This run uses the IHP SG13G2 PDK with a modified .lib file. The gates' delay, capacitance and power values were changed, so the results differ from those of the original IHP SG13G2. The other PDK files (.lef, .gds, wire RC) are unchanged.

`config.mk`:
```
export PLATFORM = ihp-sg13g2
export DESIGN_NAME = ntsc_sync_sep
export DESIGN_NICKNAME = d
export VERILOG_FILES = /design/src/rtl/ntsc_sync_sep.sv
export SDC_FILE = /design/constraint.sdc
export NUM_CORES = 1
export LEC_CHECK = 0
export BUFFER_PORTS_ARGS = -buffer_cell sg13g2_buf_2
export CAP_MARGIN = 20
export CORE_AREA = 18 18 111 136
export CTS_BUF_LIST = sg13g2_buf_2
export DETAILED_ROUTE_END_ITERATION = 8
export DIE_AREA = 0 0 129 154
export GPL_TIMING_DRIVEN = 0
export LIB_FILES = /design/modified/sg13g2_stdcell_typ_1p20V_25C.lib
export PLACE_DENSITY_LB_ADDON = 0.08
export SLEW_MARGIN = 30
export SYNTH_ARGS = -nofsm -noshare
export SYNTH_HDL_FRONTEND = slang
export SYNTH_SLANG_ARGS = --single-unit
```
`constraint.sdc`:
```
create_clock -name CK_i -period 1.64 [get_ports CK_i]
set_clock_uncertainty 0.05 [all_clocks]
set_input_delay 0.328 -clock CK_i [delete_from_list [all_inputs] [get_ports CK_i]]
set_output_delay 0.328 -clock CK_i [all_outputs]
set_load 0.03 [all_outputs]
```
`src/rtl/ntsc_sync_sep.sv`:
```
// NTSC composite sync separator: slices sync, classifies pulse widths and
// flywheel-locks horizontal/vertical counters to the incoming video.
module ntsc_sync_sep #(
    parameter int C_DAT_W     = 9,
    parameter int C_H_TOTAL   = 910,
    parameter int C_V_TOTAL   = 525,
    parameter int C_HSYNC_MIN = 48,
    parameter int C_VSYNC_MIN = 256,
    parameter int C_H_ALIGN   = 70,
    parameter int C_H_TOL     = 8,
    parameter int C_V_ALIGN   = 3,
    parameter int C_LOCK_N    = 8,
    parameter int C_UNLOCK_N  = 8
) (
    input  logic               CK_i,
    input  logic               SR_i,
    input  logic               CK_EE_i,
    input  logic [C_DAT_W-1:0] VIDEOs_i,
    input  logic [C_DAT_W-1:0] SLICE_LVs_i,
    output logic               XHD_o,
    output logic               XVD_o,
    output logic [9:0]         HCTRs_o,
    output logic [9:0]         VCTRs_o,
    output logic               FIELD_o,
    output logic               LOCK_o,
    output logic               HSYNC_o
);

    localparam int GW = $clog2(C_LOCK_N + 1);
    localparam int MW = $clog2(C_UNLOCK_N + 1);

    localparam logic [9:0] H_LAST  = 10'(C_H_TOTAL - 1);
    localparam logic [9:0] H_HALF  = 10'(C_H_TOTAL / 2);
    localparam logic [9:0] V_LAST  = 10'(C_V_TOTAL - 1);
    localparam logic [9:0] H_LOAD  = 10'(C_H_ALIGN);
    localparam logic [9:0] V_LOAD  = 10'(C_V_ALIGN);
    localparam logic [9:0] WIN_LO  = 10'(C_H_ALIGN - 1 - C_H_TOL);
    localparam logic [9:0] WIN_HI  = 10'(C_H_ALIGN - 1 + C_H_TOL);
    localparam logic [9:0] MISS_AT = 10'(C_H_ALIGN + C_H_TOL);
    localparam logic [9:0] HS_MIN  = 10'(C_HSYNC_MIN);
    localparam logic [9:0] BR_MIN  = 10'(C_VSYNC_MIN);
    localparam logic [GW-1:0] GOOD_LAST = GW'(C_LOCK_N - 1);
    localparam logic [MW-1:0] MISS_LAST = MW'(C_UNLOCK_N - 1);

    typedef enum logic {
        S_UNLOCK,
        S_LOCK
    } state_t;

    state_t        state_q, state_d;
    logic          raw_q;
    logic          sync_q;
    logic [1:0]    run_q;
    logic [9:0]    width_q;
    logic [9:0]    hctr_q, hctr_d;
    logic [9:0]    vctr_q, vctr_d;
    logic [GW-1:0] good_q, good_d;
    logic [MW-1:0] miss_q, miss_d;
    logic          goth_q, goth_d;
    logic [1:0]    broad_q, broad_d;
    logic          field_q, field_d;
    logic          xhd_q, xvd_q, hsync_q;

    logic flip, fall, rise;
    logic is_hs, is_br, in_win;
    logic wrap, reload, vsync;

    // sync_q is the filtered slicer: 1 while the video sits below threshold
    assign flip   = (raw_q != sync_q) && (run_q == 2'd2);
    assign fall   = flip && raw_q;
    assign rise   = flip && !raw_q;
    assign is_hs  = rise && (width_q >= HS_MIN) && (width_q < BR_MIN);
    assign is_br  = rise && (width_q >= BR_MIN);
    assign in_win = (hctr_q >= WIN_LO) && (hctr_q <= WIN_HI);
    assign wrap   = (hctr_q == H_LAST);
    assign vsync  = is_br && (broad_q == 2'd2);

    always_comb begin
        state_d = state_q;
        good_d  = good_q;
        miss_d  = miss_q;
        goth_d  = goth_q;
        reload  = 1'b0;
        unique case (state_q)
            S_UNLOCK: begin
                if (is_hs) begin
                    reload = 1'b1;
                    if (!in_win) begin
                        good_d = '0;
                    end else if (good_q == GOOD_LAST) begin
                        state_d = S_LOCK;
                        good_d  = '0;
                        miss_d  = '0;
                    end else begin
                        good_d = good_q + GW'(1);
                    end
                end
            end
            S_LOCK: begin
                if (is_hs && in_win) begin
                    reload = 1'b1;
                    goth_d = 1'b1;
                end
                // one flywheel checkpoint per line, just past the window
                if (hctr_q == MISS_AT) begin
                    goth_d = 1'b0;
                    if (goth_q) begin
                        miss_d = '0;
                    end else if (miss_q == MISS_LAST) begin
                        state_d = S_UNLOCK;
                        miss_d  = '0;
                    end else begin
                        miss_d = miss_q + MW'(1);
                    end
                end
            end
            default: state_d = S_UNLOCK;
        endcase
    end

    always_comb begin
        hctr_d  = hctr_q + 10'd1;
        vctr_d  = vctr_q;
        broad_d = broad_q;
        field_d = field_q;
        if (reload) begin
            hctr_d = H_LOAD;
        end else if (wrap) begin
            hctr_d = '0;
            vctr_d = (vctr_q == V_LAST) ? 10'd0 : vctr_q + 10'd1;
        end
        if (is_hs) begin
            broad_d = '0;
        end else if (is_br && broad_q != 2'd3) begin
            broad_d = broad_q + 2'd1;
        end
        if (vsync) begin
            vctr_d  = V_LOAD;
            field_d = (hctr_q >= H_HALF);
        end
    end

    always_ff @(posedge CK_i) begin
        if (SR_i) begin
            state_q <= S_UNLOCK;
            raw_q   <= 1'b0;
            sync_q  <= 1'b0;
            run_q   <= '0;
            width_q <= '0;
            hctr_q  <= '0;
            vctr_q  <= '0;
            good_q  <= '0;
            miss_q  <= '0;
            goth_q  <= 1'b0;
            broad_q <= '0;
            field_q <= 1'b0;
            xhd_q   <= 1'b1;
            xvd_q   <= 1'b1;
            hsync_q <= 1'b0;
        end else if (CK_EE_i) begin
            raw_q <= (VIDEOs_i < SLICE_LVs_i);
            if (raw_q == sync_q) begin
                run_q <= '0;
            end else if (flip) begin
                sync_q <= raw_q;
                run_q  <= '0;
            end else begin
                run_q <= run_q + 2'd1;
            end
            if (fall) begin
                width_q <= '0;
            end else if (sync_q && width_q != 10'h3ff) begin
                width_q <= width_q + 10'd1;
            end
            state_q <= state_d;
            hctr_q  <= hctr_d;
            vctr_q  <= vctr_d;
            good_q  <= good_d;
            miss_q  <= miss_d;
            goth_q  <= goth_d;
            broad_q <= broad_d;
            field_q <= field_d;
            xhd_q   <= !wrap;
            xvd_q   <= (vctr_q != 10'd0);
            hsync_q <= is_hs;
        end
    end

    assign XHD_o   = xhd_q;
    assign XVD_o   = xvd_q;
    assign HCTRs_o = hctr_q;
    assign VCTRs_o = vctr_q;
    assign FIELD_o = field_q;
    assign LOCK_o  = (state_q == S_LOCK);
    assign HSYNC_o = hsync_q;

endmodule

```
`ihp-sg13g2_excerpts/config.mk`:
```
# From ihp-sg13g2/config.mk (excerpt)
# A value set with ?= is a default, which the design's own settings replace.
export DONT_USE_CELLS += \
sg13g2_lgcp_1 \
sg13g2_sighold \
sg13g2_slgcp_1 \
sg13g2_dfrbp_2
export CORE_MARGIN ?= 17.5
export PLACE_DENSITY ?= 0.65
export MIN_ROUTING_LAYER    ?= Metal2
export MAX_ROUTING_LAYER    ?= Metal5
```
`ihp-sg13g2_excerpts/tech.lef`:
```
# From ihp-sg13g2/lef/sg13g2_tech.lef (excerpt)
LAYER Metal1
  TYPE ROUTING ;
  DIRECTION HORIZONTAL ;
  PITCH 0.42 ;
  WIDTH 0.16 ;
END Metal1
LAYER Metal2
  TYPE ROUTING ;
  DIRECTION VERTICAL ;
  PITCH 0.48 ;
  WIDTH 0.20 ;
END Metal2
LAYER Metal3
  TYPE ROUTING ;
  DIRECTION HORIZONTAL ;
  PITCH 0.42 ;
  WIDTH 0.20 ;
END Metal3
LAYER Metal4
  TYPE ROUTING ;
  DIRECTION VERTICAL ;
  PITCH 0.48 ;
  WIDTH 0.20 ;
END Metal4
LAYER Metal5
  TYPE ROUTING ;
  DIRECTION HORIZONTAL ;
  PITCH 0.42 ;
  WIDTH 0.20 ;
END Metal5
# From ihp-sg13g2/lef/sg13g2_stdcell.lef (excerpt)
SITE CoreSite
  CLASS CORE ;
  SIZE 0.48 BY 3.78 ;
END CoreSite
```
`ihp-sg13g2_excerpts/setRC.tcl`:
```
# From ihp-sg13g2/setRC.tcl (excerpt)
# Resistance in kohm and capacitance in pF, per um of wire. Final timing uses extracted values instead.
set_layer_rc -layer Metal2 -resistance 2.53519E-03 -capacitance 1.69121E-04
set_layer_rc -layer Metal3 -resistance 1.54329E-03 -capacitance 1.82832E-04
set_layer_rc -layer Metal4 -resistance 6.31424E-04 -capacitance 1.66454E-04
set_layer_rc -layer Metal5 -resistance 6.84051E-04 -capacitance 8.57431E-05
set_wire_rc -signal -resistance 2.07259E-03 -capacitance 1.73072E-04
set_wire_rc -clock -resistance 2.48603E-03 -capacitance 1.44812E-04
```
`ihp-sg13g2_excerpts/modified/cells.lib`:
```
/* modified .lib (not the original values) */
/* Excerpt of the modified library that the flow read. It holds, for a selection of cell families,
   the type with the most instances after synthesis of the first run. Some cells of the worst setup
   path after layout of the first run are included. Some of that path's arcs have their delay table,
   with only the index points near the path's slews and loads. Where several tables fit an arc's
   edges, the slowest sets its delay; tables that set no delay on this path are left out. Further
   tables are examples, with their first few index points only. Everything else is left out. */
/* /design/modified/sg13g2_stdcell_typ_1p20V_25C.lib (modified) */
library (sg13g2_stdcell_typ_1p20V_25C) {
  delay_model : table_lookup;
  capacitive_load_unit (1,pf);
  leakage_power_unit : "1pW";
  time_unit : "1ns";
  voltage_unit : "1V";
  nom_voltage : 1.2;
  power_lut_template (POWER_7x7ds1) {
    variable_1 : input_transition_time;
    variable_2 : total_output_net_capacitance;
  }
  lu_table_template (TIMING_DELAY_7x7ds1) {
    variable_1 : input_net_transition;
    variable_2 : total_output_net_capacitance;
  }
  power_lut_template (passive_POWER_7x1ds1) {
    variable_1 : input_transition_time;
  }
  cell (sg13g2_a21o_2) {
    area : 14.5152;
    pin (X) {
      direction : "output";
      function : "((A1*A2)+B1)";
      timing () {
        related_pin : "A1";
        timing_sense : positive_unate;
        timing_type : combinational;
        when : "!B1";
        cell_fall (TIMING_DELAY_7x7ds1) {
          index_1 ("0.0186, 0.0966, 0.174");
          index_2 ("0.001, 0.0468");
          values ( \
            "0.157988, 0.261674", \
            "0.199751, 0.303987", \
            "0.230807, 0.337086" \
          );
        }
      }
    }
    pin (A1) {
      direction : "input";
      capacitance : 0.00269582;
      rise_capacitance : 0.00266412;
      fall_capacitance : 0.00272753;
    }
    pin (A2) {
      direction : "input";
      capacitance : 0.00268991;
      rise_capacitance : 0.00271509;
      fall_capacitance : 0.00266474;
    }
    pin (B1) {
      direction : "input";
      capacitance : 0.00255613;
      rise_capacitance : 0.0025996;
      fall_capacitance : 0.00251266;
    }
  }
  cell (sg13g2_a21oi_1) {
    area : 9.072;
    cell_leakage_power : 198.045;
    pin (Y) {
      direction : "output";
      function : "!((A1*A2)+B1)";
      timing () {
        related_pin : "A1";
        timing_sense : negative_unate;
        timing_type : combinational;
        cell_rise (TIMING_DELAY_7x7ds1) {
          index_1 ("0.0966, 0.174");
          index_2 ("0.001, 0.0234");
          values ( \
            "0.098801, 0.28718", \
            "0.117962, 0.324295" \
          );
        }
      }
      internal_power () {
        related_pin : "B1";
        rise_power (POWER_7x7ds1) {
          index_1 ("0.0186, 0.0966, 0.174");
          index_2 ("0.001, 0.0234");
          values ( \
            "0.00235911, 0.00282981", \
            "0.00229658, 0.00256801", \
            "0.00245858, 0.00248748" \
          );
        }
      }
    }
    pin (A1) {
      direction : "input";
      capacitance : 0.00280295;
      rise_capacitance : 0.00277691;
      fall_capacitance : 0.00282899;
    }
    pin (A2) {
      direction : "input";
      capacitance : 0.00283603;
      rise_capacitance : 0.00287911;
      fall_capacitance : 0.00279294;
    }
    pin (B1) {
      direction : "input";
      capacitance : 0.00267681;
      rise_capacitance : 0.00274238;
      fall_capacitance : 0.00261124;
    }
  }
  cell (sg13g2_and2_1) {
    area : 9.072;
    cell_leakage_power : 253.202;
    pin (X) {
      direction : "output";
      function : "(A*B)";
      timing () {
        related_pin : "A";
        timing_sense : positive_unate;
        timing_type : combinational;
        cell_rise (TIMING_DELAY_7x7ds1) {
          index_1 ("0.0186, 0.0966, 0.174");
          index_2 ("0.001, 0.0234, 0.039");
          values ( \
            "0.051712, 0.105364, 0.139452", \
            "0.07682, 0.131231, 0.16526", \
            "0.0932966, 0.148352, 0.182557" \
          );
        }
      }
    }
    pin (A) {
      direction : "input";
      capacitance : 0.00211032;
      rise_capacitance : 0.00211183;
      fall_capacitance : 0.00210881;
    }
    pin (B) {
      direction : "input";
      capacitance : 0.00210498;
      rise_capacitance : 0.00214928;
      fall_capacitance : 0.00206067;
    }
  }
  cell (sg13g2_buf_1) {
    area : 7.2576;
    cell_leakage_power : 115.833;
    pin (X) {
      direction : "output";
      function : "A";
      timing () {
        related_pin : "A";
        timing_sense : positive_unate;
        timing_type : combinational;
        cell_rise (TIMING_DELAY_7x7ds1) {
          index_1 ("0.0186, 0.0966, 0.174");
          index_2 ("0.001, 0.0234");
          values ( \
            "0.0631201, 0.14645", \
            "0.105377, 0.18952", \
            "0.131811, 0.216889" \
          );
        }
      }
    }
    pin (A) {
      direction : "input";
      capacitance : 0.00176544;
      rise_capacitance : 0.00178833;
      fall_capacitance : 0.00174256;
    }
  }
  cell (sg13g2_dfrbpq_1) {
    area : 48.9888;
    cell_leakage_power : 602.409;
    pin (Q) {
      direction : "output";
      function : "IQ";
    }
    pin (CLK) {
      direction : "input";
      capacitance : 0.00210496;
      rise_capacitance : 0.00225671;
      fall_capacitance : 0.00192791;
      internal_power () {
        rise_power (passive_POWER_7x1ds1) {
          index_1 ("0.0186, 0.0966, 0.174");
          values ( \
            "0.00938978, 0.00906142, 0.00908386" \
          );
        }
      }
    }
    pin (D) {
      direction : "input";
      capacitance : 0.00107891;
      rise_capacitance : 0.00107124;
      fall_capacitance : 0.00108659;
    }
    pin (RESET_B) {
      direction : "input";
      capacitance : 0.00386586;
      rise_capacitance : 0.00387341;
      fall_capacitance : 0.00385957;
    }
    ff (IQ,IQN) {
      clear : "RESET_B'";
      clocked_on : "CLK";
      next_state : "D";
    }
  }
  cell (sg13g2_dfrbpq_2) {
    area : 50.8032;
    pin (Q) {
      direction : "output";
      function : "IQ";
      timing () {
        related_pin : "CLK";
        timing_sense : non_unate;
        timing_type : rising_edge;
        cell_rise (TIMING_DELAY_7x7ds1) {
          index_1 ("0.0186, 0.0966");
          index_2 ("0.001, 0.0468");
          values ( \
            "0.1993, 0.284702", \
            "0.243983, 0.329374" \
          );
        }
      }
    }
    pin (CLK) {
      direction : "input";
      capacitance : 0.00211209;
      rise_capacitance : 0.00226409;
      fall_capacitance : 0.00193474;
    }
    pin (D) {
      direction : "input";
      capacitance : 0.00108169;
      rise_capacitance : 0.00107413;
      fall_capacitance : 0.00108926;
    }
    pin (RESET_B) {
      direction : "input";
      capacitance : 0.00389935;
      rise_capacitance : 0.00390722;
      fall_capacitance : 0.00389279;
    }
    ff (IQ,IQN) {
      clear : "RESET_B'";
      clocked_on : "CLK";
      next_state : "D";
    }
  }
  cell (sg13g2_inv_1) {
    area : 5.4432;
    cell_leakage_power : 91.3546;
    pin (Y) {
      direction : "output";
      function : "!(A)";
      timing () {
        related_pin : "A";
        timing_sense : negative_unate;
        timing_type : combinational;
        cell_rise (TIMING_DELAY_7x7ds1) {
          index_1 ("0.0186, 0.0966, 0.174");
          index_2 ("0.001, 0.0234");
          values ( \
            "0.0168631, 0.0696155", \
            "0.0326634, 0.104451", \
            "0.0405566, 0.132045" \
          );
        }
      }
    }
    pin (A) {
      direction : "input";
      capacitance : 0.00237998;
      rise_capacitance : 0.00242294;
      fall_capacitance : 0.00233704;
    }
  }
  cell (sg13g2_mux2_1) {
    area : 18.144;
    cell_leakage_power : 312.851;
    pin (X) {
      direction : "output";
      function : "(!S*A0)+(S*A1)";
      timing () {
        related_pin : "A0";
        timing_sense : positive_unate;
        timing_type : combinational;
        cell_rise (TIMING_DELAY_7x7ds1) {
          index_1 ("0.0186, 0.0966, 0.174");
          index_2 ("0.001, 0.0234");
          values ( \
            "0.0909821, 0.172309", \
            "0.13188, 0.213591", \
            "0.159711, 0.24245" \
          );
        }
      }
    }
    pin (A0) {
      direction : "input";
      capacitance : 0.00216883;
      rise_capacitance : 0.00220195;
      fall_capacitance : 0.0021357;
    }
    pin (A1) {
      direction : "input";
      capacitance : 0.00225;
      rise_capacitance : 0.00228298;
      fall_capacitance : 0.00221701;
    }
    pin (S) {
      direction : "input";
      capacitance : 0.00393924;
      rise_capacitance : 0.00397534;
      fall_capacitance : 0.00390314;
    }
  }
  cell (sg13g2_nand2_1) {
    area : 7.2576;
    cell_leakage_power : 92.62;
    pin (Y) {
      direction : "output";
      function : "!(A*B)";
      internal_power () {
        related_pin : "B";
        rise_power (POWER_7x7ds1) {
          index_1 ("0.0186, 0.0966, 0.174");
          index_2 ("0.001, 0.0234");
          values ( \
            "0.00224424, 0.00241398", \
            "0.00206872, 0.00225736", \
            "0.00220257, 0.00218641" \
          );
        }
      }
    }
    pin (A) {
      direction : "input";
      capacitance : 0.00331882;
      rise_capacitance : 0.00336679;
      fall_capacitance : 0.00327085;
    }
    pin (B) {
      direction : "input";
      capacitance : 0.00342484;
      rise_capacitance : 0.00356043;
      fall_capacitance : 0.00328923;
    }
  }
  cell (sg13g2_nand4_1) {
    area : 10.8864;
    pin (Y) {
      direction : "output";
      function : "!(A*B*C*D)";
      timing () {
        related_pin : "C";
        timing_sense : negative_unate;
        timing_type : combinational;
        cell_fall (TIMING_DELAY_7x7ds1) {
          index_1 ("0.0186, 0.0966, 0.174, 0.3294");
          index_2 ("0.001, 0.0234");
          values ( \
            "0.102155, 0.331677", \
            "0.135244, 0.370362", \
            "0.158364, 0.403989", \
            "0.192516, 0.464388" \
          );
        }
      }
    }
    pin (A) {
      direction : "input";
      capacitance : 0.00330168;
      rise_capacitance : 0.00333784;
      fall_capacitance : 0.00326552;
    }
    pin (B) {
      direction : "input";
      capacitance : 0.00346189;
      rise_capacitance : 0.00357303;
      fall_capacitance : 0.00335074;
    }
    pin (C) {
      direction : "input";
      capacitance : 0.00348343;
      rise_capacitance : 0.00360918;
      fall_capacitance : 0.00335768;
    }
    pin (D) {
      direction : "input";
      capacitance : 0.00344924;
      rise_capacitance : 0.00358946;
      fall_capacitance : 0.00330903;
    }
  }
  cell (sg13g2_nor2_1) {
    area : 7.2576;
    cell_leakage_power : 84.582;
    pin (Y) {
      direction : "output";
      function : "!(A+B)";
    }
    pin (A) {
      direction : "input";
      capacitance : 0.00328393;
      rise_capacitance : 0.00325315;
      fall_capacitance : 0.00331471;
    }
    pin (B) {
      direction : "input";
      capacitance : 0.00315258;
      rise_capacitance : 0.00323219;
      fall_capacitance : 0.00307297;
    }
  }
  cell (sg13g2_nor4_2) {
    area : 21.7728;
    pin (Y) {
      direction : "output";
      function : "!(A+B+C+D)";
      timing () {
        related_pin : "B";
        timing_sense : negative_unate;
        timing_type : combinational;
        cell_rise (TIMING_DELAY_7x7ds1) {
          index_1 ("0.0186, 0.0966");
          index_2 ("0.001, 0.0468");
          values ( \
            "0.123426, 0.442202", \
            "0.152856, 0.473173" \
          );
        }
      }
    }
    pin (A) {
      direction : "input";
      capacitance : 0.00621959;
      rise_capacitance : 0.00614774;
      fall_capacitance : 0.00629143;
    }
    pin (B) {
      direction : "input";
      capacitance : 0.00617453;
      rise_capacitance : 0.00615579;
      fall_capacitance : 0.00619326;
    }
    pin (C) {
      direction : "input";
      capacitance : 0.00612582;
      rise_capacitance : 0.00615616;
      fall_capacitance : 0.00609549;
    }
    pin (D) {
      direction : "input";
      capacitance : 0.00597669;
      rise_capacitance : 0.00617617;
      fall_capacitance : 0.0057772;
    }
  }
  cell (sg13g2_o21ai_1) {
    area : 9.072;
    cell_leakage_power : 163.366;
    pin (Y) {
      direction : "output";
      function : "!((A1+A2)*B1)";
      timing () {
        related_pin : "A1";
        timing_sense : negative_unate;
        timing_type : combinational;
        cell_rise (TIMING_DELAY_7x7ds1) {
          index_1 ("0.0186, 0.0966, 0.174");
          index_2 ("0.001, 0.0234, 0.039");
          values ( \
            "0.0802098, 0.268352, 0.397181", \
            "0.114418, 0.307238, 0.436406", \
            "0.136661, 0.340518, 0.470159" \
          );
        }
      }
    }
    pin (A1) {
      direction : "input";
      capacitance : 0.00289953;
      rise_capacitance : 0.00297919;
      fall_capacitance : 0.00281987;
    }
    pin (A2) {
      direction : "input";
      capacitance : 0.00287292;
      rise_capacitance : 0.00303368;
      fall_capacitance : 0.00271215;
    }
    pin (B1) {
      direction : "input";
      capacitance : 0.00276028;
      rise_capacitance : 0.00283767;
      fall_capacitance : 0.00268289;
    }
  }
  cell (sg13g2_or2_1) {
    area : 9.072;
    cell_leakage_power : 207.96;
    pin (X) {
      direction : "output";
      function : "(A+B)";
    }
    pin (A) {
      direction : "input";
      capacitance : 0.00283906;
      rise_capacitance : 0.00282819;
      fall_capacitance : 0.00284992;
    }
    pin (B) {
      direction : "input";
      capacitance : 0.00264169;
      rise_capacitance : 0.0027013;
      fall_capacitance : 0.00258206;
    }
  }
  cell (sg13g2_or3_1) {
    area : 12.7008;
    pin (X) {
      direction : "output";
      function : "(A+B+C)";
      timing () {
        related_pin : "C";
        timing_sense : positive_unate;
        timing_type : combinational;
        cell_fall (TIMING_DELAY_7x7ds1) {
          index_1 ("0.0186, 0.0966, 0.174");
          index_2 ("0.001, 0.0234");
          values ( \
            "0.114893, 0.191107", \
            "0.144131, 0.22101", \
            "0.167652, 0.245864" \
          );
        }
      }
    }
    pin (A) {
      direction : "input";
      capacitance : 0.00298336;
      rise_capacitance : 0.00299553;
      fall_capacitance : 0.00297121;
    }
    pin (B) {
      direction : "input";
      capacitance : 0.00290677;
      rise_capacitance : 0.00294904;
      fall_capacitance : 0.00286451;
    }
    pin (C) {
      direction : "input";
      capacitance : 0.00276354;
      rise_capacitance : 0.0028743;
      fall_capacitance : 0.0026528;
    }
  }
  cell (sg13g2_tiehi) {
    area : 7.2576;
    cell_leakage_power : 60.9694;
    pin (L_HI) {
      direction : "output";
      function : "1";
    }
  }
  cell (sg13g2_xor2_1) {
    area : 14.5152;
    cell_leakage_power : 186.665;
    pin (X) {
      direction : "output";
      function : "(A^B)";
      timing () {
        related_pin : "A";
        timing_sense : non_unate;
        timing_type : combinational;
        cell_rise (TIMING_DELAY_7x7ds1) {
          index_1 ("0.0186, 0.0966");
          index_2 ("0.001, 0.0234");
          values ( \
            "0.0593135, 0.192574", \
            "0.088213, 0.226005" \
          );
        }
      }
    }
    pin (A) {
      direction : "input";
      capacitance : 0.00476857;
      rise_capacitance : 0.00482533;
      fall_capacitance : 0.00471181;
    }
    pin (B) {
      direction : "input";
      capacitance : 0.00426256;
      rise_capacitance : 0.00432992;
      fall_capacitance : 0.00419519;
    }
  }
}
```
(results with the modified .lib)
# Cells and area after synthesis of the first run, for the excerpt's cell types
[synth_cells_by_type] lib_cell="dfrbpq_1" count=50 area_um2=2449.4
[synth_cells_by_type] lib_cell="nand2_1" count=38 area_um2=275.8
[synth_cells_by_type] lib_cell="a21oi_1" count=31 area_um2=281.2
[synth_cells_by_type] lib_cell="nor2_1" count=31 area_um2=225.0
[synth_cells_by_type] lib_cell="inv_1" count=23 area_um2=125.2
[synth_cells_by_type] lib_cell="o21ai_1" count=21 area_um2=190.5
[synth_cells_by_type] lib_cell="buf_1" count=16 area_um2=116.1
[synth_cells_by_type] lib_cell="nand4_1" count=11 area_um2=119.8
[synth_cells_by_type] lib_cell="and2_1" count=9 area_um2=81.6
[synth_cells_by_type] lib_cell="xor2_1" count=8 area_um2=116.1
[synth_cells_by_type] lib_cell="or2_1" count=6 area_um2=54.4
[synth_cells_by_type] lib_cell="mux2_1" count=3 area_um2=54.4
[synth_cells_by_type] lib_cell="or3_1" count=3 area_um2=38.1
[synth_cells_by_type] lib_cell="nor4_2" count=1 area_um2=21.8
[synth_cells_by_type] lib_cell="tiehi" count=1 area_um2=7.3
[synth_cells_by_type] lib_cell="other types (17)" count=134 area_um2=1440.4
[synth_cells_by_type] lib_cell="all cells" count=386 area_um2=5597.2

# Slew, load and delay along the final worst setup path of the first run
# Extracted parasitics: loads include the wires, and delays are computed at the effective capacitance, not at the whole load.
[layout_launch] path_kind="register to register" launch_clock_arrival_ns=0.3314
[layout_path_arcs] lib_cell="dfrbpq_2" arc="CLK to Q" edge_in_out="rise to rise" wire_delay_in_ns=0.0000 input_slew_ns=0.0888 fanout=4 load_cap_pF=0.0218 cell_delay_ns=0.2781 t_out_ns=0.6095
[layout_path_arcs] lib_cell="nand4_1" arc="C to Y" edge_in_out="rise to fall" wire_delay_in_ns=0.0001 input_slew_ns=0.0668 fanout=2 load_cap_pF=0.0085 cell_delay_ns=0.2010 t_out_ns=0.8107
[layout_path_arcs] lib_cell="or3_1" arc="C to X" edge_in_out="fall to fall" wire_delay_in_ns=0.0001 input_slew_ns=0.1664 fanout=3 load_cap_pF=0.0208 cell_delay_ns=0.2338 t_out_ns=1.0445
[layout_path_arcs] lib_cell="a21o_2" arc="A1 to X" edge_in_out="fall to fall" wire_delay_in_ns=0.0006 input_slew_ns=0.0942 fanout=3 load_cap_pF=0.0182 cell_delay_ns=0.2375 t_out_ns=1.2826
[layout_path_arcs] lib_cell="nor4_2" arc="B to Y" edge_in_out="fall to rise" wire_delay_in_ns=0.0002 input_slew_ns=0.0706 fanout=3 load_cap_pF=0.0156 cell_delay_ns=0.2445 t_out_ns=1.5274
[layout_path_arcs] lib_cell="nand4_1" arc="C to Y" edge_in_out="rise to fall" wire_delay_in_ns=0.0002 input_slew_ns=0.2349 fanout=1 load_cap_pF=0.0037 cell_delay_ns=0.2031 t_out_ns=1.7306
[layout_path_arcs] lib_cell="a21oi_1" arc="A1 to Y" edge_in_out="fall to rise" wire_delay_in_ns=0.0000 input_slew_ns=0.1283 fanout=1 load_cap_pF=0.0028 cell_delay_ns=0.1224 t_out_ns=1.8531
[layout_capture] t_arrival_ns=1.8531 required_ns=1.7675 setup_slack_ns=-0.0856

(results with the modified .lib)
==> results.md, run 1 <==
- Run status: finished with violations
- Violations in the final reports: negative setup slack
- Fraction of final layout cells sized beyond drive strength 1: 0.246
- Global routing usage summed across all routing layers: 0.0898
- Net Switching: 327 uW
- Number of well-tap cells placed: 0
- Beginning of the worst register-to-register path: HCTRs_o[2]
- Vias in the first global route: 3225
- Input/output buffers: 43
- Worst-Skew Late Latency: 340 ps
- Overall power consumption: 1.98 mW
- Post-Route WL: 12800 um
- Pin count of the biggest net entering global routing: 9
- Placeable Area: 10500 um2
- Final routed DRC violation total: 0
- Fin crit period: 1730 ps
- Metal4 Resource Use GR: 0.00622
- Leakage power figure: 259 nW
- Post-route setup slack: -85.6 ps
- Number of diodes: 0
- Final setup vio count: 15
- Synthesized area: 5600 um2
- Standard-cell rows: 30
- Buffer cell driving the clock tree root: buf_2
- Maximum clock frequency: 580 MHz
- Deepest clock path buffer count: 2
- Leading post-synthesis cells by instance count: dfrbpq_1 (50), nand2_1 (38), a21oi_1 (31), nor2_1 (31), nor3_1 (29)
- Clk slew on worst S/H paths: 100 ps
- Cts hold-fix bufs: 0
- Count of filler cells inserted in the layout: 490
- Type of destination of the critical path: flip-flop
- Total congestion overflow after global routing: 0
- Starting DRT DRC Count: 268
- Number of antenna violations at the first check in global routing: 0
- Worst-case register-to-register setup slack: -90 ps
- 1st-pass router iterations: 4
- Sort of element at the start of the critical path: flip-flop
- Chip height: 154 um
- Clock tree from TritonCTS: built
- Distinct cells, synth: 32
- Number of max-fanout violations in the final report: 0
- Sequential share of the synthesized area: 0.438
- Top-area cell type share of the netlist area: 0.438
- Setup repair after global routing missed its margin: true
- Utilization after layout: 0.711
- Top-level I/O count: 46
- Combinational share of power: 0.076
- Routed Antenna Nets: 0
- Req. time, crit path: 1770 ps
- Routed wirelength normalized by instance count: 22.5 um
- Ratio of final minimum period to clock period: 1.05
- Post-synthesis average cell area: 14.5 um2
- Number of max-slew violations in the final report: 0
- Global-route wire length before repair: 20200 um
- Layer carrying the most global-route usage: Metal2
- Via-per-instance ratio: 5.90
- Share of power burned in registers: 0.703
- H-tree depth: 3
- Switching share of total power: 0.165
- Die width: 129 um
- Pwr/cell area: 265 nW/um2
- VDD IR-drop max: 0.00321 V
- Synthesis-stage register bit count: 50
- Internal power consumption: 1.65 mW
- Layout area overhead: 33.5%
- Leading cell type by number of instances after synthesis: dfrbpq_1
- Total Nets Final: 586
- Syn Inst Count: 386
- Most area-hungry cell type in the Yosys netlist: dfrbpq_1
- Synth area leaders: dfrbpq_1 (44%), a21oi_1 (5.0%), nand2_1 (4.9%), nor3_1 (4.7%), nand3_1 (4.1%)
- Maximum Capacitance Violations: 0
- Slew of the pin with the lowest slew margin: 369 ps
- Arrival @ worst endpoint: 1850 ps
- Final Hold Fails: 0
- Vias: 3362
- Crit path launch: HCTRs_o[2]
- Clock tree sinks: 50
- Worst-case headroom to the max-slew limit: 0.853
- Path type of the worst setup path: reg -> reg
- Top_reg_cell synth: dfrbpq_1
- Launch instance of the worst min-delay path: VIDEOs_i[8]
- Num CTS Buffers: 9
- Critical-path maximum fanout: 4
- Final sum of negative setup slack: -673 ps
- Initial core utilization: 0.533
- Metal2 track demand over resource: 0.249
- Gp weighted congestion: 0.501
- Overall die area: 19900 um2
- Clock group share of total power: 0.221
- Ys Warns: 1
- Kind of path behind the tightest hold check: in -> reg
- Detailed Place HPWL: 8920 um
- Routing usage on Metal3: 0.118
[per-layer routing]
layer   vias up  wire (um)
Metal2     1498       7130
Metal1     1711          -
Metal3      153       4670
Metal5        -          0
Metal4        0       1030
[sequential cells by signal, indices dropped and copies added, names as in the netlist]
name / count
good_q: 4
miss_q: 4
goth_q: 1
LOCK_o: 1
HSYNC_o: 1
broad_q: 2
HCTRs_o: 10
FIELD_o: 1
VCTRs_o: 10
raw_q: 1
run_q: 2
sync_q: 1
width_q: 10
XVD_o: 1
XHD_o: 1
[power groups by stage]
stage / Sequential, mW / Clock (mW) / Combinational, mW
floorplan: 1.43 / 0 / 0.0696
global placement: 1.43 / 0 / 0.119
detailed placement: 1.43 / 0 / 0.127
CTS: 1.39 / 0.452 / 0.136
global route: 1.39 / 0.507 / 0.167
finish: 1.39 / 0.438 / 0.150
[layout make-up]
class                   instances  area (um2)  share of cell area
multi-input cells             293        3080               0.412
clock inverters                 6        32.7             0.00437
inverters                      23         127              0.0170
repair buffers                122        1150               0.154
tie cells                      50         363              0.0486
plain buffers                  16         140              0.0187
flip-flops and latches         50        2490               0.333
clock buffers                  10        90.7              0.0121
[critical path, cell delays in order (launching register included)]
cell,delay [ps]
dfrbpq_2,280
nand4_1,200
or3_1,230
a21o_2,240
nor4_2,240
nand4_1,200
a21oi_1,120
[cell families after synthesis]
family,synth area share
other,0.00130
DFF,0.438
and+or+nand+nor,0.326
buffers and inverters,0.0515
xor gates and xnor gates,0.0285
AOI/OAI and AO/OA,0.146
muxes,0.00972
[through the flow]
step | hold slack [ps] | cells | area, um2 | setup WS, ps
3_3_place_gp | 252 | 478 | 6360 | -291
3_5_place_dp | 253 | 487 | 6430 | -475
6_report | 258 | 570 | 7470 | -85.6
2_1_floorplan | 242 | 435 | 5970 | -56.8
4_1_cts | 238 | 556 | 7130 | -47.0
5_1_grt | 239 | 570 | 7470 | -222
[path summary, 6_finish.rpt]
path | end | cells after the start
max | good_q[2] | 6
min reg2reg | good_q[3] | 2
max reg2reg | good_q[2] | 6
min | raw_q | 4
[repair_timing]
item | CTS | global route
setup endpoints to repair | 37 | 41
setup buffers | 56 | 22
gates cloned | 0 | 0
pin swaps | 24 | 47
hold endpoints to repair | 0 | 0
gates resized for setup | 37 | 46
[placed cells by master, fill, tap and decap left out, types with 8 or more instances in the layout]
master,synthesis,final
a21oi_1,31,22
a21oi_2,4,13
a221oi_1,9,9
and2_1,9,8
buf_1,16,74
buf_2,1,63
buf_8,1,9
dfrbpq_1,50,29
dfrbpq_2,0,21
inv_1,23,28
nand2_1,38,35
nand2b_1,13,10
nand3_1,25,25
nand4_1,11,11
nor2_1,31,26
nor2b_1,13,10
nor3_1,29,20
nor3_2,0,9
o21ai_1,21,21
tiehi,1,50
xor2_1,8,8
Note: power is estimated with default switching activity, not from simulation.
==> inputs of run 2 (changes only) <==
--- a/config.mk
+++ b/config.mk
@@ -7,12 +7,12 @@
 export LEC_CHECK = 0
 export BUFFER_PORTS_ARGS = -buffer_cell sg13g2_buf_2
 export CAP_MARGIN = 20
-export CORE_AREA = 18 18 111 136
-export CTS_BUF_LIST = sg13g2_buf_2
+export CORE_AREA = 18 18 111 137
 export DETAILED_ROUTE_END_ITERATION = 8
-export DIE_AREA = 0 0 129 154
+export DIE_AREA = 0 0 129 155
 export GPL_TIMING_DRIVEN = 0
 export LIB_FILES = /design/modified/sg13g2_stdcell_typ_1p20V_25C.lib
+export MAX_ROUTING_LAYER = Metal4
 export PLACE_DENSITY_LB_ADDON = 0.08
 export SLEW_MARGIN = 30
 export SYNTH_ARGS = -nofsm -noshare
(results with the modified .lib)
==> run 2 against run 1 <==
Via count fell by 1.2%. Global-route usage rose by 3.4 points. Core utilization down 2.8 points. Combinational power is 3% higher. Largest cell class unchanged. Flip-flop and latch count did not move. Die area increased by 0.65%. Sequential power barely moved. Worst setup slack got worse by 49 ps. The run still ends with negative setup slack unresolved. Power is 7.3% higher. Sequential share of layout area increased by 0.24 points. Highest routed layer unchanged.
==> results.md, run 2 (same netlist as run 1, synthesis figures left out) <==
- Violations in the final reports: negative setup slack (unchanged)
- Pwr/cell area: 287 nW/um2 (was 265 nW/um2)
- Deepest clock path buffer count: 2 (unchanged)
- Global-route wire length before repair: 20100 um (was 20200 um)
- Cell Area, Placed: 6430 um2 (unchanged)
- Number of max-fanout violations in the final report: 0 (unchanged)
- Top-level I/O count: 46 (unchanged)
- Hold Worst Slack: 282 ps (was 258 ps)
- Arrival @ worst endpoint: 1860 ps (was 1850 ps)
- Worst-case headroom to the max-slew limit: 0.843 (was 0.853)
- Buffer cell driving the clock tree root: buf_4 (was buf_2)
- Run status: finished with violations (unchanged)
- Kind of path behind the tightest hold check: reg -> reg (was in -> reg)
- Via-per-instance ratio: 5.85 (was 5.90)
- Post-Route WL: 12700 um (was 12800 um)
- Overall die area: 20000 um2 (was 19900 um2)
- Fin crit period: 1770 ps (was 1730 ps)
- Final Hold Fails: 0 (unchanged)
- Routed Antenna Nets: 0 (unchanged)
- Maximum clock frequency: 564 MHz (was 580 MHz)
- Path type of the worst setup path: reg -> reg (unchanged)
- Initial core utilization: 0.516 (was 0.533)
- Starting DRT DRC Count: 200 (was 268)
- Chip height: 155 um (was 154 um)
- Sort of element at the start of the critical path: flip-flop (unchanged)
- Num CTS Buffers: 9 (unchanged)
- Gp weighted congestion: 0.625 (was 0.501)
- Crit path launch: HCTRs_o[1] (was HCTRs_o[2])
- Final routed DRC violation total: 0 (unchanged)
- Setup repair after global routing missed its margin: true (unchanged)
- Number of antenna violations at the first check in global routing: 0 (unchanged)
- Launch instance of the worst min-delay path: good_q[3] (was VIDEOs_i[8])
- Ratio of final minimum period to clock period: 1.08 (was 1.05)
- H-tree depth: 3 (unchanged)
- Layout area overhead: 32.5% (was 33.5%)
- Pin count of the biggest net entering global routing: 9 (unchanged)
- Number of diodes: 0 (unchanged)
- Vias: 3321 (was 3362)
- Worst-case register-to-register setup slack: -130 ps (was -90 ps)
- Cts hold-fix bufs: 0 (unchanged)
- Number of max-slew violations in the final report: 0 (unchanged)
- Clock tree sinks: 50 (unchanged)
- Detailed Place HPWL: 8920 um (about the same)
- Hold EP: good_q[3] (was raw_q)
- Die width: 129 um (unchanged)
- Req. time, crit path: 1720 ps (was 1770 ps)
- Final setup vio count: 20 (was 15)
- FF-to-FF path depth: 8 (was 6)
- Standard-cell rows: 31 (was 30)
- Input/output buffers: 43 (unchanged)
- Critical-path maximum fanout: 4 (unchanged)
- VDD IR-drop max: 0.00365 V (was 0.00321 V)
- Final non-filler cell area: 7420 um2 (was 7470 um2)
- Total Nets Final: 584 (was 586)
- Worst-Skew Late Latency: 300 ps (was 340 ps)
- Maximum Capacitance Violations: 0 (unchanged)
- Vias in the first global route: 3186 (was 3225)
- Post-route setup slack: -134 ps (was -85.6 ps)
- Clock tree from TritonCTS: built (unchanged)
- Clk slew on worst S/H paths: 60 ps (was 100 ps)
- Capture point of the worst reg-to-reg path: VCTRs_o[1] (was good_q[2])
- Type of destination of the critical path: flip-flop (unchanged)
- Most frequent standard cell in the layout excluding fill and tap cells: buf_1 (unchanged)
- Beginning of the worst register-to-register path: HCTRs_o[1] (was HCTRs_o[2])
- Fraction of final layout cells sized beyond drive strength 1: 0.245 (was 0.246)
- Most frequent cells in the layout: buf_1 (73), buf_2 (58), tiehi (50) (was buf_1 (74), buf_2 (63), tiehi (50))
- Slew of the pin with the lowest slew margin: 393 ps (was 369 ps)
- Routed wirelength normalized by instance count: 22.4 um (was 22.5 um)
- Hold-critical path depth: 2 (was 4)
- Placeable Area: 10900 um2 (was 10500 um2)
- Leakage power figure: 282 nW (was 259 nW)
- Global routing usage summed across all routing layers: 0.124 (was 0.0898)
- Number of well-tap cells placed: 0 (unchanged)
- 1st-pass router iterations: 4 (unchanged)
- Total congestion overflow after global routing: 0 (unchanged)
## run 2: cell types whose count changed in the layout (fill, tap and decap cells not counted), moves of 2 or more
cell and delta:
buf_4 +8, buf_2 -5, nor4_1 +2, nor3_2 +3, buf_8 -3, nor4_2 -2, nor3_1 -3
## run 2: worst max-delay path by stage
stage / endpoint / cells past startpoint
after detailed placement: VCTRs_o[3] / 7
final: VCTRs_o[1] / 8
after floorplan: VCTRs_o[9] / 7
after CTS: good_q[2] / 6
after global placement: VCTRs_o[1] / 6
after global routing: VCTRs_o[1] / 8
## run 2: worst max-delay path, cell delays in order, from the launching register on
cell and delay [ps]:
dfrbpq_2 250, nand3_1 190, nand3_1 140, nand3_1 180
a221oi_1 280, buf_2 200, buf_8 110, a21oi_2 80
nor3_2 130
## run 2: power by group
part / switching, mW / internal (mW)
clock: 0.239 / 0.326
combinational: 0.0796 / 0.0754
sequential: 0.00624 / 1.40
total: 0.325 / 1.80
## run 2: metal layers
| metal | vias up | wire length, um | global-route usage |
|---|---|---|---|
| Metal5 | - | 0 | - |
| Metal1 | 1701 | - | - |
| Metal3 | 158 | 4660 | 0.117 |
| Metal2 | 1462 | 6790 | 0.246 |
| Metal4 | 0 | 1280 | 0.00947 |
## run 2: stage by stage
step	std cells	worst slack [ps]	utilization	setup TNS [ps]	power, mW
detailed placement	487	-467	0.592	-9510	1.56
finish	568	-134	0.683	-1120	2.13
floorplan	435	-56.8	-	-137	1.50
CTS	562	-23.5	0.660	-47.5	2.13
global route	568	-255	0.683	-4050	2.21
global placement	478	-276	0.586	-5500	1.55
## run 2: what timing repair did
| item | in CTS | in global routing |
|---|---|---|
| gates resized for setup | 32 | 42 |
| hold endpoints to repair | 0 | 0 |
| pin swaps | 24 | 35 |
| setup endpoints to repair | 35 | 45 |
| setup buffers | 61 | 15 |
## run 2: area by class of cell
class,count,area [um2]
multi-input combinational,293,3080
buffer,16,134
sequential,50,2490
inverter,23,127
clock buffer,10,138
fill,520,3440
clock inverter,6,32.7
timing repair buffer,120,1060
tie,50,363
==> inputs of run 3 (changes only) <==
--- a/config.mk
+++ b/config.mk
@@ -7,9 +7,9 @@
 export LEC_CHECK = 0
 export BUFFER_PORTS_ARGS = -buffer_cell sg13g2_buf_2
 export CAP_MARGIN = 20
-export CORE_AREA = 18 18 111 137
+export CORE_AREA = 18 18 104 129
 export DETAILED_ROUTE_END_ITERATION = 8
-export DIE_AREA = 0 0 129 155
+export DIE_AREA = 0 0 122 147
 export GPL_TIMING_DRIVEN = 0
 export LIB_FILES = /design/modified/sg13g2_stdcell_typ_1p20V_25C.lib
 export MAX_ROUTING_LAYER = Metal4
==> constraint.sdc (replaced) <==
create_clock -name CK_i -period 2.1 [get_ports CK_i]
set_clock_uncertainty 0.05 [all_clocks]
set_input_delay 0.42 -clock CK_i [delete_from_list [all_inputs] [get_ports CK_i]]
set_output_delay 0.42 -clock CK_i [all_outputs]
set_load 0.03 [all_outputs]
(results with the modified .lib)
==> run 3 against run 2 <==
Die area decreased by 10%. Combinational power decreased by 35%. Sequential share of layout area increased by 3.4 points. Worst hold slack improved by 7.4 ps. First-iteration DRC count increased by 19%. Highest routed layer unchanged. Global-route usage decreased by 0.32 points. Clock power decreased by 24%. Wire length decreased by 11%. Worst setup slack improved by 260 ps. The flow now finishes without violations. Register-to-register slack improved by 260 ps. Flip-flop and latch count unchanged. Clock-buffer cell count decreased by 1.
==> results.md, run 3 (same netlist as run 1, synthesis figures left out) <==
- Run status: completed (was finished with violations)
- Global routing usage summed across all routing layers: 0.120 (was 0.124)
- Deepest clock path buffer count: 2 (unchanged)
- Leakage power figure: 221 nW (was 282 nW)
- Setup repair after global routing missed its margin: false (was true)
- Vias: 3097 (was 3321)
- Clock tree sinks: 50 (unchanged)
- Number of max-slew violations in the final report: 0 (unchanged)
- Path type of the worst setup path: reg -> reg (unchanged)
- Internal power consumption: 1.38 mW (was 1.80 mW)
- Hold Worst Slack: 289 ps (was 282 ps)
- Number of diodes: 0 (unchanged)
- Multi-input gate area: 2870 um2 (was 3080 um2)
- Kind of path behind the tightest hold check: reg -> reg (unchanged)
- FF-to-FF path depth: 7 (was 8)
- Type of destination of the critical path: flip-flop (unchanged)
- H-tree depth: 3 (unchanged)
- VDD IR-drop max: 0.00327 V (was 0.00365 V)
- Maximum clock frequency: 506 MHz (was 564 MHz)
- Clock tree from TritonCTS: built (unchanged)
- Sort of element at the start of the critical path: flip-flop (unchanged)
- Detailed Place HPWL: 8800 um (was 8920 um)
- Routed wirelength normalized by instance count: 22.3 um (was 22.4 um)
- Post-Place Setup Slack: -74.9 ps (was -467 ps)
- Initial core utilization: 0.598 (was 0.516)
- Net Switching: 246 uW (was 325 uW)
- Die width: 122 um (was 129 um)
- Worst-case headroom to the max-slew limit: 0.705 (was 0.843)
- Final setup vio count: 0 (was 20)
- Overall die area: 17900 um2 (was 20000 um2)
- Maximum Capacitance Violations: 0 (unchanged)
- Num CTS Buffers: 9 (unchanged)
- Input/output buffers: 43 (unchanged)
- Pin count of the biggest net entering global routing: 9 (unchanged)
- Hold EP: miss_q[3] (was good_q[3])
- Number of well-tap cells placed: 0 (unchanged)
- Combinational share of power: 0.062 (was 0.073)
- 1st-pass router iterations: 4 (unchanged)
- Worst-Skew Late Latency: 290 ps (was 300 ps)
- Chip height: 147 um (was 155 um)
- Number of antenna violations at the first check in global routing: 0 (unchanged)
- Post-Route WL: 11300 um (was 12700 um)
- Slew of the pin with the lowest slew margin: 740 ps (was 393 ps)
- Buffer cell driving the clock tree root: buf_4 (unchanged)
- Standard-cell rows: 29 (was 31)
- Global-route wire length before repair: 17900 um (was 20100 um)
- Starting DRT DRC Count: 238 (was 200)
- Capture point of the worst reg-to-reg path: VCTRs_o[3] (was VCTRs_o[1])
- Cell Count Post-Placement: 487 (unchanged)
- Beginning of the worst register-to-register path: run_q[0] (was HCTRs_o[1])
- Switching share of total power: 0.151 (was 0.153)
- Req. time, crit path: 2210 ps (was 1720 ps)
- Arrival @ worst endpoint: 2090 ps (was 1860 ps)
- Final routed DRC violation total: 0 (unchanged)
- Fin crit period: 1980 ps (was 1770 ps)
- Cell Area, Placed: 6410 um2 (was 6430 um2)
- Top-level I/O count: 46 (unchanged)
- Routed Antenna Nets: 0 (unchanged)
- Fraction of final layout cells sized beyond drive strength 1: 0.128 (was 0.245)
- Count of filler cells inserted in the layout: 453 (was 520)
- Total Nets Final: 524 (was 584)
- Gp weighted congestion: 0.624 (was 0.625)
- Vias in the first global route: 2931 (was 3186)
- Seq. cell area: 2450 um2 (was 2490 um2)
- Total congestion overflow after global routing: 0 (unchanged)
- Count of placed standard cells in the final layout, fillers left out: 507 (was 568)
- Layout area overhead: 18.5% (was 32.5%)
- Pwr/cell area: 246 nW/um2 (was 287 nW/um2)
- Final non-filler cell area: 6630 um2 (was 7420 um2)
- Via-per-instance ratio: 6.11 (was 5.85)
- Worst-case register-to-register setup slack: 120 ps (was -130 ps)
- Final Hold Fails: 0 (unchanged)
- Clock group share of total power: 0.265 (was 0.266)
- Final sum of negative setup slack: 0 ps (was -1120 ps)
- Critical-path maximum fanout: 8 (was 4)
- Clk slew on worst S/H paths: 60 ps (about the same)
- Post-route setup slack: 123 ps (was -134 ps)
- Share of power burned in registers: 0.673 (was 0.661)
- Launch instance of the worst min-delay path: miss_q[3] (was good_q[3])
- Number of max-fanout violations in the final report: 0 (unchanged)
- Placeable Area: 9370 um2 (was 10900 um2)
- Ratio of final minimum period to clock period: 0.941 (was 1.08)
- Hold-critical path depth: 2 (unchanged)
- Most frequent cells in the layout: dfrbpq_1 (50), tiehi (50), buf_2 (46) (was buf_1 (73), buf_2 (58), tiehi (50))
run 3: final cells by class:
cell class	instances	share of cell area
multi-input cells	293	0.433
clock inverters	6	0.00492
clock buffers	9	0.0197
inverters	23	0.0189
tie cells	50	0.0547
flip-flops and latches	50	0.369
plain buffers	19	0.0246
repair buffers	57	0.0747
run 3: worst max-delay path by stage:
stage                     from          to  slack (ps)  depth (start not counted)
CTS                      raw_q  VCTRs_o[3]          30                          7
global route          run_q[0]  VCTRs_o[4]           6                          6
floorplan           HCTRs_o[2]  VCTRs_o[9]         290                          7
global placement       CK_EE_i  VCTRs_o[2]         170                          6
detailed placement  HCTRs_o[1]  VCTRs_o[3]         -70                          8
finish                run_q[0]  VCTRs_o[3]         120                          7
run 3: timing repair:
| item | 4_1_cts | 5_1_grt |
|---|---|---|
| setup buffers | 2 | 3 |
| hold endpoints to repair | 0 | 0 |
| pin swaps | 2 | 3 |
| setup endpoints to repair | 1 | 13 |
| hold buffers | 0 | 0 |
| resized for setup | 0 | 4 |
run 3: per-stage QoR:
step | power (mW) | util
floorplan | 1.17 | -
global placement | 1.21 | 0.677
detailed placement | 1.21 | 0.684
CTS | 1.64 | 0.703
global route | 1.68 | 0.708
finish | 1.63 | 0.708
run 3: power by group through the flow:
stage	clock network [mW]	logic (mW)	registers [mW]
after floorplan	0	0.0544	1.12
after global placement	0	0.0919	1.12
after detailed placement	0	0.0984	1.12
after CTS	0.444	0.0986	1.10
after global routing	0.475	0.113	1.10
final	0.432	0.101	1.10
run 3: routing by layer:
layer / vias to the layer above / wire (um) / global-route usage
Metal3: 147 / 4150 / 0.114
Metal4: 0 / 799 / 0.00356
Metal5: - / 0 / -
Metal1: 1585 / - / -
Metal2: 1365 / 6340 / 0.245
run 3: critical path, stage by stage (launching register included):
cell	delay (ps)
dfrbpq_1	280
nand2b_2	240
or4_1	330
a221oi_1	340
buf_8	190
buf_2	160
a21oi_2	100
a21o_1	150
